The PDK used here is IHP SG13G2 with a modified .lib file: the timing, capacitance and power values were changed, while the .lef, .gds and wire RC files are unchanged. All results below are for the modified .lib, and differ from what the original PDK gives.

===== config.mk =====
export PLATFORM = ihp-sg13g2
export DESIGN_NAME = mac_seq_ctrl
export DESIGN_NICKNAME = d
export VERILOG_FILES = /design/src/rtl/mac_pkg.sv /design/src/rtl/mac_seq_ctrl.sv
export SDC_FILE = /design/constraint.sdc
export NUM_CORES = 1
export LEC_CHECK = 0
export BUFFER_PORTS_ARGS = -buffer_cell sg13g2_buf_1
export CAP_MARGIN = 20
export CORE_MARGIN = 22
export CORE_UTILIZATION = 58
export CTS_CLUSTER_SIZE = 7
export DETAILED_ROUTE_END_ITERATION = 8
export LIB_FILES = /design/modified/sg13g2_stdcell_typ_1p20V_25C.lib
export PLACE_DENSITY = 0.84
export SETUP_SLACK_MARGIN = 0.1
export SLEW_MARGIN = 0
export SYNTH_ARGS = -nofsm -noshare
export SYNTH_HDL_FRONTEND = slang
export SYNTH_SLANG_ARGS = --single-unit

===== constraint.sdc =====
create_clock -name clk -period 3.9 [get_ports clk]
set_clock_uncertainty 0.1 [all_clocks]
set_input_delay 0.78 -clock clk [delete_from_list [all_inputs] [get_ports clk]]
set_output_delay 0.78 -clock clk [all_outputs]
set_load 0.02 [all_outputs]

===== src/rtl/mac_pkg.sv =====
// ============================================================================
// Module      : mac_pkg
// Description : Shared state encoding and default widths for the MAC
//               sequencer.
// Revision    : 1.0 - initial release
// ============================================================================
`default_nettype none

package mac_pkg;

  localparam int BIT_WIDTH  = 8;
  localparam int ACCUM_BITS = 32;
  localparam int LEN_BITS   = 16;

  typedef enum logic [1:0] {
    IDLE = 2'd0,
    RUN  = 2'd1,
    DONE = 2'd2
  } state_e;

endpackage : mac_pkg

`default_nettype wire


===== src/rtl/mac_seq_ctrl.sv =====
// ============================================================================
// Module      : mac_seq_ctrl
// Description : Sequences operand pairs through an external MAC, feeding its
//               output back through an accumulator and returning the sum.
// Revision    : 1.0 - initial release
// ============================================================================
`default_nettype none

module mac_seq_ctrl #(
  parameter int BIT_WIDTH  = mac_pkg::BIT_WIDTH,
  parameter int ACCUM_BITS = mac_pkg::ACCUM_BITS,
  parameter int LEN_BITS   = mac_pkg::LEN_BITS
) (
  input  logic                  clk,
  input  logic                  rst,
  input  logic                  start,
  input  logic [LEN_BITS-1:0]   len,
  input  logic [ACCUM_BITS-1:0] bias,
  input  logic                  in_valid,
  output logic                  in_ready,
  input  logic [BIT_WIDTH-1:0]  weight_in,
  input  logic [BIT_WIDTH-1:0]  inp_in,
  output logic [BIT_WIDTH-1:0]  mac_weight,
  output logic [BIT_WIDTH-1:0]  mac_inp,
  output logic [ACCUM_BITS-1:0] mac_psum_in,
  input  logic [ACCUM_BITS-1:0] mac_psum_out,
  output logic                  result_valid,
  input  logic                  result_ready,
  output logic [ACCUM_BITS-1:0] result,
  output logic                  busy,
  output logic [LEN_BITS-1:0]   pairs_done
);

  import mac_pkg::*;

  state_e                r_state;
  state_e                w_state_nxt;
  logic [ACCUM_BITS-1:0] r_acc;
  logic [ACCUM_BITS-1:0] r_result;
  logic [LEN_BITS-1:0]   r_count;
  logic [LEN_BITS-1:0]   r_len_q;

  logic w_job_start;
  logic w_accept;
  logic w_last;

  assign w_job_start = (r_state == IDLE) && start;
  assign w_accept    = (r_state == RUN) && in_valid;
  assign w_last      = w_accept && (r_count == (r_len_q - LEN_BITS'(1)));

  // State register
  always_ff @(posedge clk) begin
    if (rst) begin
      r_state <= IDLE;
    end else begin
      r_state <= w_state_nxt;
    end
  end

  // Next-state logic
  always_comb begin
    w_state_nxt = r_state;
    case (r_state)
      IDLE: begin
        if (start) begin
          w_state_nxt = (len == '0) ? DONE : RUN;
        end
      end
      RUN: begin
        if (w_last) begin
          w_state_nxt = DONE;
        end
      end
      DONE: begin
        if (result_ready) begin
          w_state_nxt = IDLE;
        end
      end
      default: w_state_nxt = IDLE;
    endcase
  end

  // Output decode
  always_comb begin
    in_ready     = 1'b0;
    result_valid = 1'b0;
    busy         = 1'b0;
    case (r_state)
      RUN: begin
        in_ready = 1'b1;
        busy     = 1'b1;
      end
      DONE: begin
        result_valid = 1'b1;
        busy         = 1'b1;
      end
      default: begin
        in_ready     = 1'b0;
        result_valid = 1'b0;
        busy         = 1'b0;
      end
    endcase
  end

  // The result register is loaded alongside acc on entry to DONE so it keeps
  // the previous job's value after the next job reloads acc with its bias.
  always_ff @(posedge clk) begin
    if (rst) begin
      r_acc    <= '0;
      r_result <= '0;
      r_count  <= '0;
      r_len_q  <= '0;
    end else if (w_job_start) begin
      r_acc   <= bias;
      r_len_q <= len;
      r_count <= '0;
      if (len == '0) begin
        r_result <= bias;
      end
    end else if (w_accept) begin
      r_acc   <= mac_psum_out;
      r_count <= r_count + LEN_BITS'(1);
      if (w_last) begin
        r_result <= mac_psum_out;
      end
    end
  end

  assign mac_weight  = weight_in;
  assign mac_inp     = inp_in;
  assign mac_psum_in = r_acc;
  assign result      = r_result;
  assign pairs_done  = r_count;

endmodule : mac_seq_ctrl

`default_nettype wire

===== ihp-sg13g2_excerpts/config.mk =====
# From ihp-sg13g2/config.mk (excerpt)
# The design's config.mk overrides what is set with ?=.
export DONT_USE_CELLS += \
sg13g2_lgcp_1 \
sg13g2_sighold \
sg13g2_slgcp_1 \
sg13g2_dfrbp_2
export MIN_ROUTING_LAYER    ?= Metal2
export MAX_ROUTING_LAYER    ?= Metal5

===== ihp-sg13g2_excerpts/tech.lef =====
# From ihp-sg13g2/lef/sg13g2_tech.lef (excerpt)
LAYER Metal2
  TYPE ROUTING ;
  DIRECTION VERTICAL ;
  PITCH 0.48 ;
  WIDTH 0.20 ;
END Metal2
LAYER Metal3
  TYPE ROUTING ;
  DIRECTION HORIZONTAL ;
  PITCH 0.42 ;
  WIDTH 0.20 ;
END Metal3
LAYER Metal4
  TYPE ROUTING ;
  DIRECTION VERTICAL ;
  PITCH 0.48 ;
  WIDTH 0.20 ;
END Metal4
LAYER Metal5
  TYPE ROUTING ;
  DIRECTION HORIZONTAL ;
  PITCH 0.42 ;
  WIDTH 0.20 ;
END Metal5
# From ihp-sg13g2/lef/sg13g2_stdcell.lef (excerpt)
SITE CoreSite
  CLASS CORE ;
  SIZE 0.48 BY 3.78 ;
END CoreSite

===== ihp-sg13g2_excerpts/setRC.tcl =====
# From ihp-sg13g2/setRC.tcl (excerpt)
# kohm/um and pF/um, for estimates until the routed wires are extracted.
set_layer_rc -layer Metal2 -resistance 2.53519E-03 -capacitance 1.69121E-04
set_layer_rc -layer Metal3 -resistance 1.54329E-03 -capacitance 1.82832E-04
set_layer_rc -layer Metal4 -resistance 6.31424E-04 -capacitance 1.66454E-04
set_layer_rc -layer Metal5 -resistance 6.84051E-04 -capacitance 8.57431E-05
set_wire_rc -signal -resistance 2.07259E-03 -capacitance 1.73072E-04
set_wire_rc -clock -resistance 2.48603E-03 -capacitance 1.44812E-04

===== ihp-sg13g2_excerpts/modified/cells.lib =====
/* modified .lib (not the original values) */
/* An excerpt, not the whole library; the values are the modified ones that the flow read. Cells:
   for some kinds of gate, the type with the most total area after synthesis (run 1). Some cells of
   the worst setup path after layout (run 1) are included. Some of that path's arcs have their delay
   table, with only the index points near the path's slews and loads. Of an arc's conditions, only
   those that set its delay on the path are kept. Further tables are examples, with their first few
   index points only. Other cells, attributes and tables are omitted. */
/* /design/modified/sg13g2_stdcell_typ_1p20V_25C.lib (modified) */
library (sg13g2_stdcell_typ_1p20V_25C) {
  delay_model : table_lookup;
  capacitive_load_unit (1,pf);
  leakage_power_unit : "1pW";
  time_unit : "1ns";
  voltage_unit : "1V";
  input_threshold_pct_fall : 50;
  input_threshold_pct_rise : 50;
  nom_voltage : 1.2;
  output_threshold_pct_fall : 50;
  output_threshold_pct_rise : 50;
  slew_lower_threshold_pct_fall : 20;
  slew_lower_threshold_pct_rise : 20;
  slew_upper_threshold_pct_fall : 80;
  slew_upper_threshold_pct_rise : 80;
  power_lut_template (POWER_7x7ds1) {
    variable_1 : input_transition_time;
    variable_2 : total_output_net_capacitance;
  }
  lu_table_template (TIMING_DELAY_7x7ds1) {
    variable_1 : input_net_transition;
    variable_2 : total_output_net_capacitance;
  }
  power_lut_template (passive_POWER_7x1ds1) {
    variable_1 : input_transition_time;
  }
  cell (sg13g2_a21o_1) {
    area : 12.7008;
    cell_leakage_power : 202.619;
    pin (X) {
      direction : "output";
      function : "((A1*A2)+B1)";
    }
    pin (A1) {
      direction : "input";
      capacitance : 0.00206536;
    }
    pin (A2) {
      direction : "input";
      capacitance : 0.00213358;
    }
    pin (B1) {
      direction : "input";
      capacitance : 0.00200004;
    }
  }
  cell (sg13g2_a221oi_1) {
    area : 14.5152;
    pin (Y) {
      direction : "output";
      function : "!((A1*A2)+(B1*B2)+C1)";
      timing () {
        related_pin : "C1";
        timing_sense : negative_unate;
        timing_type : combinational;
        when : "(!A1 * !A2 * B1 * !B2)";
        cell_rise (TIMING_DELAY_7x7ds1) {
          index_1 ("0.0186, 0.0966, 0.174");
          index_2 ("0.001, 0.0234, 0.039");
          values ( \
            "0.0608354, 0.227885, 0.341697", \
            "0.0892334, 0.26018, 0.37449", \
            "0.109292, 0.292247, 0.406441" \
          );
        }
      }
    }
    pin (A1) {
      direction : "input";
      capacitance : 0.00225458;
    }
    pin (A2) {
      direction : "input";
      capacitance : 0.00228188;
    }
    pin (B1) {
      direction : "input";
      capacitance : 0.00222264;
    }
    pin (B2) {
      direction : "input";
      capacitance : 0.00229565;
    }
    pin (C1) {
      direction : "input";
      capacitance : 0.00217048;
    }
  }
  cell (sg13g2_and2_1) {
    area : 9.072;
    cell_leakage_power : 163.756;
    pin (X) {
      direction : "output";
      function : "(A*B)";
      timing () {
        related_pin : "A";
        timing_sense : positive_unate;
        timing_type : combinational;
        cell_rise (TIMING_DELAY_7x7ds1) {
          index_1 ("0.0186, 0.0966");
          index_2 ("0.001, 0.0234");
          values ( \
            "0.053038, 0.108066", \
            "0.0787898, 0.134596" \
          );
        }
      }
    }
    pin (A) {
      direction : "input";
      capacitance : 0.00233916;
    }
    pin (B) {
      direction : "input";
      capacitance : 0.00233323;
    }
  }
  cell (sg13g2_buf_1) {
    area : 7.2576;
    cell_leakage_power : 150.031;
    pin (X) {
      direction : "output";
      function : "A";
      timing () {
        related_pin : "A";
        timing_sense : positive_unate;
        timing_type : combinational;
        cell_rise (TIMING_DELAY_7x7ds1) {
          index_1 ("0.0966, 0.174, 0.3294, 0.6408, 1.263");
          index_2 ("0.001, 0.0234, 0.039");
          values ( \
            "0.0995692, 0.179074, 0.23145", \
            "0.124546, 0.204935, 0.257212", \
            "0.15949, 0.243245, 0.295423", \
            "0.206467, 0.29881, 0.35054", \
            "0.269713, 0.378206, 0.429844" \
          );
        }
      }
    }
    pin (A) {
      direction : "input";
      capacitance : 0.00205968;
    }
  }
  cell (sg13g2_dfrbpq_1) {
    area : 48.9888;
    cell_leakage_power : 587.093;
    pin (Q) {
      direction : "output";
      function : "IQ";
      timing () {
        related_pin : "CLK";
        timing_sense : non_unate;
        timing_type : rising_edge;
        cell_fall (TIMING_DELAY_7x7ds1) {
          index_1 ("0.0186, 0.0966");
          index_2 ("0.0234, 0.039");
          values ( \
            "0.225847, 0.263229", \
            "0.266601, 0.304131" \
          );
        }
      }
    }
    pin (CLK) {
      direction : "input";
      capacitance : 0.00238192;
      internal_power () {
        rise_power (passive_POWER_7x1ds1) {
          index_1 ("0.0186, 0.0966");
          values ( \
            "0.00718042, 0.00692933" \
          );
        }
      }
    }
    pin (D) {
      direction : "input";
      capacitance : 0.00122087;
    }
    pin (RESET_B) {
      direction : "input";
      capacitance : 0.00437453;
    }
    ff (IQ,IQN) {
      clear : "RESET_B'";
      clocked_on : "CLK";
      next_state : "D";
    }
  }
  cell (sg13g2_inv_1) {
    area : 5.4432;
    cell_leakage_power : 111.516;
    pin (Y) {
      direction : "output";
      function : "!(A)";
      timing () {
        related_pin : "A";
        timing_sense : negative_unate;
        timing_type : combinational;
        cell_rise (TIMING_DELAY_7x7ds1) {
          index_1 ("0.0186, 0.0966, 0.174");
          index_2 ("0.001, 0.0234, 0.039");
          values ( \
            "0.0168631, 0.0696155, 0.105072", \
            "0.0326634, 0.104451, 0.14132", \
            "0.0405566, 0.132045, 0.173214" \
          );
        }
      }
    }
    pin (A) {
      direction : "input";
      capacitance : 0.0030395;
    }
  }
  cell (sg13g2_mux2_1) {
    area : 18.144;
    cell_leakage_power : 214.315;
    pin (X) {
      direction : "output";
      function : "(!S*A0)+(S*A1)";
      timing () {
        related_pin : "S";
        timing_sense : positive_unate;
        timing_type : combinational;
        when : "(!A0 * A1)";
        cell_fall (TIMING_DELAY_7x7ds1) {
          index_1 ("0.174, 0.3294");
          index_2 ("0.001, 0.0234");
          values ( \
            "0.204074, 0.289729", \
            "0.246915, 0.336864" \
          );
        }
      }
      internal_power () {
        related_pin : "S";
        rise_power (POWER_7x7ds1) {
          index_1 ("0.0186, 0.0966, 0.174");
          index_2 ("0.001, 0.0234, 0.039");
          values ( \
            "0.0108014, 0.0112543, 0.011287", \
            "0.0106927, 0.0111226, 0.0111921", \
            "0.0106555, 0.0110012, 0.0110745" \
          );
        }
      }
    }
    pin (A0) {
      direction : "input";
      capacitance : 0.0020298;
    }
    pin (A1) {
      direction : "input";
      capacitance : 0.00210577;
    }
    pin (S) {
      direction : "input";
      capacitance : 0.00368673;
    }
  }
  cell (sg13g2_nand3b_1) {
    area : 12.7008;
    cell_leakage_power : 150.667;
    pin (Y) {
      direction : "output";
      function : "!(!A_N*B*C)";
    }
    pin (A_N) {
      direction : "input";
      capacitance : 0.00164469;
    }
    pin (B) {
      direction : "input";
      capacitance : 0.00220009;
    }
    pin (C) {
      direction : "input";
      capacitance : 0.00221248;
    }
  }
  cell (sg13g2_nand4_1) {
    area : 10.8864;
    pin (Y) {
      direction : "output";
      function : "!(A*B*C*D)";
      timing () {
        related_pin : "C";
        timing_sense : negative_unate;
        timing_type : combinational;
        cell_fall (TIMING_DELAY_7x7ds1) {
          index_1 ("0.0966, 0.174, 0.3294, 0.6408");
          index_2 ("0.001, 0.0234");
          values ( \
            "0.101695, 0.278489", \
            "0.11908, 0.303775", \
            "0.14476, 0.349191", \
            "0.179299, 0.426616" \
          );
        }
      }
    }
    pin (A) {
      direction : "input";
      capacitance : 0.00212456;
    }
    pin (B) {
      direction : "input";
      capacitance : 0.00222765;
    }
    pin (C) {
      direction : "input";
      capacitance : 0.00224151;
    }
    pin (D) {
      direction : "input";
      capacitance : 0.00221951;
    }
  }
  cell (sg13g2_nor3_1) {
    area : 9.072;
    cell_leakage_power : 111.248;
    pin (Y) {
      direction : "output";
      function : "!(A+B+C)";
      internal_power () {
        related_pin : "C";
        rise_power (POWER_7x7ds1) {
          index_1 ("0.0186, 0.0966, 0.174");
          index_2 ("0.001, 0.0234, 0.039");
          values ( \
            "0.00313807, 0.00348325, 0.00347646", \
            "0.00299546, 0.00325662, 0.00327255", \
            "0.00311987, 0.00319771, 0.00321425" \
          );
        }
      }
    }
    pin (A) {
      direction : "input";
      capacitance : 0.00249911;
    }
    pin (B) {
      direction : "input";
      capacitance : 0.00250848;
    }
    pin (C) {
      direction : "input";
      capacitance : 0.00240597;
    }
  }
  cell (sg13g2_nor4_1) {
    area : 10.8864;
    pin (Y) {
      direction : "output";
      function : "!(A+B+C+D)";
      timing () {
        related_pin : "A";
        timing_sense : negative_unate;
        timing_type : combinational;
        cell_rise (TIMING_DELAY_7x7ds1) {
          index_1 ("0.0186, 0.0966");
          index_2 ("0.001, 0.0234");
          values ( \
            "0.0834264, 0.275473", \
            "0.101636, 0.294245" \
          );
        }
      }
    }
    pin (A) {
      direction : "input";
      capacitance : 0.002479;
    }
    pin (B) {
      direction : "input";
      capacitance : 0.00249249;
    }
    pin (C) {
      direction : "input";
      capacitance : 0.00246703;
    }
    pin (D) {
      direction : "input";
      capacitance : 0.00235105;
    }
  }
  cell (sg13g2_o21ai_1) {
    area : 9.072;
    cell_leakage_power : 132.972;
    pin (Y) {
      direction : "output";
      function : "!((A1+A2)*B1)";
      timing () {
        related_pin : "A1";
        timing_sense : negative_unate;
        timing_type : combinational;
        cell_rise (TIMING_DELAY_7x7ds1) {
          index_1 ("0.0186, 0.0966");
          index_2 ("0.001, 0.0234");
          values ( \
            "0.0735256, 0.24599", \
            "0.104883, 0.281635" \
          );
        }
      }
    }
    pin (A1) {
      direction : "input";
      capacitance : 0.00310183;
    }
    pin (A2) {
      direction : "input";
      capacitance : 0.00307335;
    }
    pin (B1) {
      direction : "input";
      capacitance : 0.00295286;
    }
  }
  cell (sg13g2_or2_1) {
    area : 9.072;
    cell_leakage_power : 132.129;
    pin (X) {
      direction : "output";
      function : "(A+B)";
      timing () {
        related_pin : "A";
        timing_sense : positive_unate;
        timing_type : combinational;
        cell_rise (TIMING_DELAY_7x7ds1) {
          index_1 ("0.0186, 0.0966");
          index_2 ("0.001, 0.0234, 0.039");
          values ( \
            "0.0732767, 0.159043, 0.215506", \
            "0.12159, 0.208036, 0.264568" \
          );
        }
      }
    }
    pin (A) {
      direction : "input";
      capacitance : 0.00192563;
    }
    pin (B) {
      direction : "input";
      capacitance : 0.00179175;
    }
  }
  cell (sg13g2_tiehi) {
    area : 7.2576;
    cell_leakage_power : 51.6788;
    pin (L_HI) {
      direction : "output";
      function : "1";
    }
  }
  cell (sg13g2_xnor2_1) {
    area : 14.5152;
    cell_leakage_power : 163.604;
    pin (Y) {
      direction : "output";
      function : "!(A^B)";
      timing () {
        related_pin : "A";
        timing_sense : non_unate;
        timing_type : combinational;
        cell_rise (TIMING_DELAY_7x7ds1) {
          index_1 ("0.0186, 0.0966");
          index_2 ("0.001, 0.0234, 0.039");
          values ( \
            "0.069627, 0.238611, 0.353724", \
            "0.10488, 0.279786, 0.395365" \
          );
        }
      }
    }
    pin (A) {
      direction : "input";
      capacitance : 0.00460987;
    }
    pin (B) {
      direction : "input";
      capacitance : 0.00417241;
    }
  }
}

Results with the modified .lib:
The excerpt's cells in the synthesized netlist (run 1).
Cells by type: dfrbpq_1 (number 98, area 4800.9 um^2); nor3_1 (number 103, area 934.4 um^2); mux2_1 (number 37, area 671.3 um^2); buf_1 (number 70, area 508.0 um^2); a21o_1 (number 33, area 419.1 um^2); nand3b_1 (number 33, area 419.1 um^2); nand4_1 (number 38, area 413.7 um^2); xnor2_1 (number 15, area 217.7 um^2); inv_1 (number 39, area 212.3 um^2); nor4_1 (number 8, area 87.1 um^2); and2_1 (number 4, area 36.3 um^2); or2_1 (number 4, area 36.3 um^2); a221oi_1 (number 2, area 29.0 um^2); o21ai_1 (number 3, area 27.2 um^2); tiehi (number 1, area 7.3 um^2); types not in the excerpt (16) (number 311, area 2872.8 um^2); all cells (number 799, area 11692.6 um^2).

Cell delays on the worst setup path of the routed design (run 1). Loads are pin plus wire capacitance. Wire resistance can move a delay away from a plain table lookup.

Kind: flip-flop to flip-flop. Launch clock arrival: 0.3455 ns.

Arc by arc: dfrbpq_1 (arc CLK -> Q, transitions rise -> fall, input wire delay 0.0000 ns, input transition 0.0343 ns, fanout 5, load capacitance 0.0248 pF, cell delay 0.2373 ns, arrival at the output 0.5828 ns); nor4_1 (arc A -> Y, transitions fall -> rise, input wire delay 0.0004 ns, input transition 0.0886 ns, fanout 3, load capacitance 0.0144 pF, cell delay 0.2149 ns, arrival at the output 0.7982 ns); nand4_1 (arc C -> Y, transitions rise -> fall, input wire delay 0.0001 ns, input transition 0.2085 ns, fanout 3, load capacitance 0.0142 pF, cell delay 0.2362 ns, arrival at the output 1.0344 ns); mux2_1 (arc S -> X, transitions fall -> fall, input wire delay 0.0002 ns, input transition 0.1984 ns, fanout 1, load capacitance 0.0043 pF, cell delay 0.2237 ns, arrival at the output 1.2583 ns); a221oi_1 (arc C1 -> Y, transitions fall -> rise, input wire delay 0.0000 ns, input transition 0.0496 ns, fanout 7, load capacitance 0.0369 pF, cell delay 0.3383 ns, arrival at the output 1.5966 ns); buf_1 (arc A -> X, transitions rise -> rise, input wire delay 0.0010 ns, input transition 0.5079 ns, fanout 6, load capacitance 0.0222 pF, cell delay 0.2701 ns, arrival at the output 1.8677 ns); buf_1 (arc A -> X, transitions rise -> rise, input wire delay 0.0005 ns, input transition 0.1252 ns, fanout 8, load capacitance 0.0332 pF, cell delay 0.2212 ns, arrival at the output 2.0895 ns); buf_1 (arc A -> X, transitions rise -> rise, input wire delay 0.0004 ns, input transition 0.1692 ns, fanout 8, load capacitance 0.0313 pF, cell delay 0.2295 ns, arrival at the output 2.3193 ns); a21o_1 (arc A2 -> X, transitions rise -> rise, input wire delay 0.0005 ns, input transition 0.1607 ns, fanout 1, load capacitance 0.0043 pF, cell delay 0.1487 ns, arrival at the output 2.4685 ns); nand3_1 (arc B -> Y, transitions rise -> fall, input wire delay 0.0000 ns, input transition 0.0362 ns, fanout 1, load capacitance 0.0027 pF, cell delay 0.0675 ns, arrival at the output 2.5361 ns).

Data arrival time: 2.5361 ns. Data required time: 4.0144 ns. Path slack: 1.4783 ns.

Results with the modified .lib:
==> results.md, run 1 <==
- Nets@finish: ~1200
- Commonest non-fill, non-tap cell in the layout: buf_1
- Port bufs: 167
- Predominant post-synthesis flop cell: dfrbpq_1
- Worst setup SP type: register
- Total GRT Usage: 10.3%
- Most frequent cells in the layout: buf_1, nor2_1, nor3_1
- Core ar.: 0.0198 sq mm
- Kind of critical path: register to register
- Pwr per Cell Area: between 150 and 200 mW/mm^2
- Pre-CTS setup slack: ~1400 ps
- Max_cap viols: 0
- Layout cell share with drive strength beyond 1: under 10%
- Mapped cell area: 0.0117 sq mm
- Skew-Pair Late Insertion Delay: 350 ps
- Status: complete, but fails checks
- F_max: 0.413 GHz
- Leakage: 419 nW
- Nature of the critical path endpoint: register
- Post-synth cell types: 31
- Antenna Nets Post-Route: 0
- Max VDD drop: 2.25 mV
- #FFs+latches synth: 98
- FP Rows: 37
- Die Ht: 186 microns
- Setup ws final: between 1000 and 1500 ps
- Post-CTS Setup Inserts: 0
- First-pass GRT wire length: 40900 microns
- Cts hold-fix bufs: 0
- Metal4 wire len: 955 microns
- Ant. Diodes: 0
- Setup TNS: 0 ps
- Crit-path max FO: 8
- Final RePlAce weighted congestion: 0.548
- H-tree levels: 4
- Die Width: ~190 microns
- Failing checks: fanout limit
- Remaining global-route overflow: 0
- RSZ-0062 raised after global routing: false
- Number of global-route vias before repair: 6310
- Min Tclk post-route: approximately 2400 ps
- Clk root buf: buf_8
- Pins over their fanout limit: 1
- Clock transition at path regs: 40 ps
- Required @ worst endpoint: roughly 4000 ps
- Final period utilization: 62.1%
- Tap cell count: 0
- Highest routed layer: Metal4
- Pins Over Slew Limit: 0
- Metal2 WL: roughly 14000 microns
- Total wire length: 26400 microns
- Via Count: around 6300
- # IOs: 200
- Slew headroom: 79.7%
- Via/cell ratio: around 5.7
- CTS Buffer Depth: 2
- Die ar.: around 0.035 sq mm
- Avg Cell Area, Syn: roughly 15 sq um
- Worst Hold Class: register to register
- Worst EP arrival: ~2500 ps
- Final setup violation count: 0
- WL/cell: ~24 microns
- Post-DP HPWL: 21300 microns
- Yosys Warn Count: 1
- Pin count of the biggest net entering global routing: 17
- Worst-Margin Slew: roughly 510 ps
- Ranking of synthesized cells by area: dfrbpq_1, nor3_1, nor2_1
- Metal3 WL: roughly 12000 microns
- Yosys top cell by area: dfrbpq_1
- First-pass DRT Iterations: 4
- Synthesis-to-layout area growth: 22.3%
- CTS tree: built
- Register area share after synthesis: about two fifths
- # fillers: between 900 and 1000
- R2R Setup Slk: between 1000 and 1500 ps
- Fin. Hold Viols: 0
- Post-cts sizing count: 0
- Initial DRC count: 397
- TritonCTS Buffers: 17
- Yosys top cell area share: about two fifths
- Synthesized instance count: 799
- CTS sink cnt: 98
- Starting Density: approximately three fifths
- Initial antenna violation count: 0
- DRC: 0
[registers in the layout, summed over array words and instances, names as in the netlist]
name,flops
mac_psum_in,32
result,32
pairs_done,16
r_len_q,16
r_state,2
[worst max-delay path, cell delays in order (launching register included)]
cell and delay (ps):
dfrbpq_1 240, nor4_1 210, nand4_1 240, mux2_1 220, a221oi_1 340, buf_1 270, buf_1 220, buf_1 230
a21o_1 150, nand3_1 70
[cell usage after synthesis, types with 3 or more instances]
cell,count
nor4_1,8
xnor2_1,15
nand3_1,42
inv_1,39
dfrbpq_1,98
buf_8,3
nand2_1,39
a21oi_1,20
or2_1,4
nor3_1,103
xor2_1,15
nand2b_1,5
nand3b_1,33
buf_1,70
nor2b_1,11
nand4_1,38
a21o_1,33
a22oi_1,33
nor2_1,120
buf_2,12
buf_16,3
and2_1,4
mux2_1,37
o21ai_1,3
[metal layers]
layer   up-vias  GRT usage, %
Metal1     3313             -
Metal5        -             0
Metal4        0         0.252
Metal2     2796          26.2
Metal3      175          16.1
[final timing paths]
kind / start / to / cells after the start
min reg2reg: r_len_q[15] / r_len_q[15] / 2
max reg2reg: r_len_q[6] / result[2] / 9
max: r_len_q[6] / result[2] / 9
min: r_len_q[15] / r_len_q[15] / 2
[final cells by class]
class | count | area, sq um | share of cell area [%]
Sequential cell | 98 | 4800 | 33.6
Multi-Input combinational cell | 571 | 5820 | 40.7
Clock buffer | 31 | 876 | 6.13
Timing Repair Buffer | 259 | 1880 | 13.1
Tie cell | 98 | 711 | 4.97
Inverter | 39 | 212 | 1.48
[power by group]
group | switching (W) | total (W) | internal, W
Sequential | 0.0000164 | 0.000935 | 0.000918
Clock | 0.000290 | 0.00109 | 0.000800
Combinational | 0.000187 | 0.000318 | 0.000131
Total | 0.000494 | 0.00234 | 0.00185
[cell families after synthesis]
group                  share of synthesized area (%)
AO/OA/AOI/OAI                                   8.68
flip-flops                                      41.1
other                                         0.0621
buffers and inverters                           9.11
XOR/XNOR                                        3.72
AND/OR/NAND/NOR                                 31.6
multiplexers                                    5.74
[through the flow]
stage	utilization [%]	area, sq um	total power, W	cells	hold slack (ps)
2_1_floorplan	-	12400	0.00119	896	193
3_3_place_gp	67.8	13400	0.00125	1065	214
3_5_place_dp	67.8	13400	0.00126	1065	225
4_1_cts	72.2	14300	0.00235	1096	238
5_1_grt	72.2	14300	0.00244	1096	262
6_report	72.2	14300	0.00234	1096	234
No activity file was read; power rests on OpenSTA's default activity.
==> run 2: changes to the inputs <==
- CORE_UTILIZATION: 58 -> 49
- PLACE_DENSITY: 0.84 -> 0.75
- clock period: 3.9 -> 2.2 ns (I/O delays scaled with it)
Results with the modified .lib:
==> results.md, run 2 (synthesis gave the netlist of run 1 again) <==
- Nets@finish: 1208
- Max_cap viols: 0
- Die ar.: 0.0394 sq mm
- Max VDD drop: 12.2 mV
- Critical Path Most Common Cell: buf_1
- # fillers: 1283
- First-pass GRT wire length: around 42000 microns
- Worst Hold Class: primary input to register
- Ant. Diodes: 0
- Nature of the critical path endpoint: register
- Via/cell ratio: 5.53
- Worst-path cell chain: nor4_2 > nand4_1 > mux2_1 > a221oi_1 > buf_1 > buf_1 > a21o_1 > nand3_1
- DRC: 0
- Total wire length: between 20000 and 30000 microns
- Worst-Margin Slew: 280 ps
- F_max: 0.505 GHz
- Pre-CTS setup slack: about 210 ps
- Core ar.: 0.0233 sq mm
- Area taken by flip-flops and latches: 0.00480 sq mm
- Status: complete, but fails checks
- Hold wc startpoint: bias[20]
- Via Count: a little over 6000
- Min Tclk post-route: 1980 ps
- TritonCTS Buffers: 17
- Setup TNS: 0 ps
- Slew headroom: 88.8%
- Pins Over Slew Limit: 0
- CP Buf/Inv Count: 2
- Initial DRC count: 310
- CTS Buffer Depth: 2
- Area of the multi-input gates: approximately 0.0058 sq mm
- CTS sink cnt: 98
- Synthesis-to-layout area growth: 24.4%
- Slowest cell on the critical path: nand4_1
- Leakage: 598 nW
- WL/cell: 24.4 microns
- Number of global-route vias before repair: 6429
- Starting Density: 50.2%
- Worst setup SP type: register
- Cts hold-fix bufs: 0
- Pins over their fanout limit: 1
- Setup ws final: 220 ps
- Worst EP arrival: 2090 ps
- CP delay by family, top: simple AND/OR/NAND/NOR gates
- FP Rows: 40
- Remaining global-route overflow: 0
- Die Ht: 198 microns
- Failing checks: fanout limit
- Pwr per Cell Area: 288 mW/mm^2
- Total GRT Usage: a little under a tenth
- Skew-Pair Late Insertion Delay: 350 ps
- Pin count of the biggest net entering global routing: 17
- CTS tree: built
- Commonest non-fill, non-tap cell in the layout: buf_1
- Worst reg2reg startpoint: r_len_q[0]
- Kind of critical path: register to register
- Final RePlAce weighted congestion: ~0.54
- Port bufs: 167
- Crit-path max FO: 7
- Clk root buf: buf_8
- Die Width: 198 microns
- Delay of the slowest critical-path stage: 250 ps
- # IOs: 200
- Antenna Nets Post-Route: 0
- H-tree levels: 4
- Most frequent cells in the layout: buf_1, nor2_1, nor3_1
- Clock transition at path regs: about 40 ps
- First-pass DRT Iterations: 4
- RSZ-0062 raised after global routing: false
- Post-DP HPWL: roughly 22000 microns
- Fin. Hold Viols: 0
- Required @ worst endpoint: 2310 ps
- Layout cell share with drive strength beyond 1: 4.38%
- Initial antenna violation count: 0
- Final setup violation count: 0
- Tap cell count: 0
- Final period utilization: 90.0%
- Worst setup path start: r_len_q[0]
==> run 2: cell types whose count changed in the layout (fill, tap and decap cells not counted), sizes merged <==
cell	change
buf	+23
==> run 2: final cells by class <==
type	instances	area share, %
sequential	98	33.0
multi-input combinational	571	40.0
timing repair buffer	282	14.6
clock buffer	31	6.03
inverter	39	1.46
tie	98	4.89
==> run 2: tightest hold or removal path, stage by stage <==
cell and delay [ps]:
buf_1 60, nor2_1 50, nor3_1 30
==> run 2: worst paths after layout <==
check	to	slack, ps	cells past startpoint
worst max-delay path	result[21]	220	8
worst min-delay path	mac_psum_in[20]	170	3
worst max register to register	result[21]	220	8
worst min register to register	r_len_q[15]	220	2
==> run 2: report_power, final <==
| part | total [W] | internal (W) | switching (W) |
|---|---|---|---|
| Clock | 0.00194 | 0.00142 | 0.000523 |
| Sequential | 0.00166 | 0.00163 | 0.0000289 |
| Combinational | 0.000589 | 0.000249 | 0.000340 |
==> run 2: metrics by stage <==
step                cell area (sq um)  std cells  total power (W)  hold slack, ps  utilization (%)
global placement                13700       1087          0.00225             203             58.6
finish                          14500       1119          0.00419             165             62.4
CTS                             14500       1118          0.00421             144             62.4
global route                    14500       1119          0.00436             142             62.4
floorplan                       12400        896          0.00210             193                -
detailed placement              13700       1087          0.00225             209             58.6
==> run 2: timing repair <==
| item | 4_1_cts | 5_1_grt |
|---|---|---|
| endpoints found under the setup margin | 0 | 31 |
| resized for setup | 0 | 2 |
| setup buffers | 0 | 1 |
==> run 2: routing by layer <==
| layer | GRT usage (%) | wire (microns) | vias up |
|---|---|---|---|
| Metal5 | 0 | 10 | - |
| Metal4 | 0.261 | 596 | 2 |
| Metal3 | 15.2 | 12500 | 112 |
| Metal2 | 22.4 | 14200 | 2714 |
| Metal1 | - | - | 3362 |
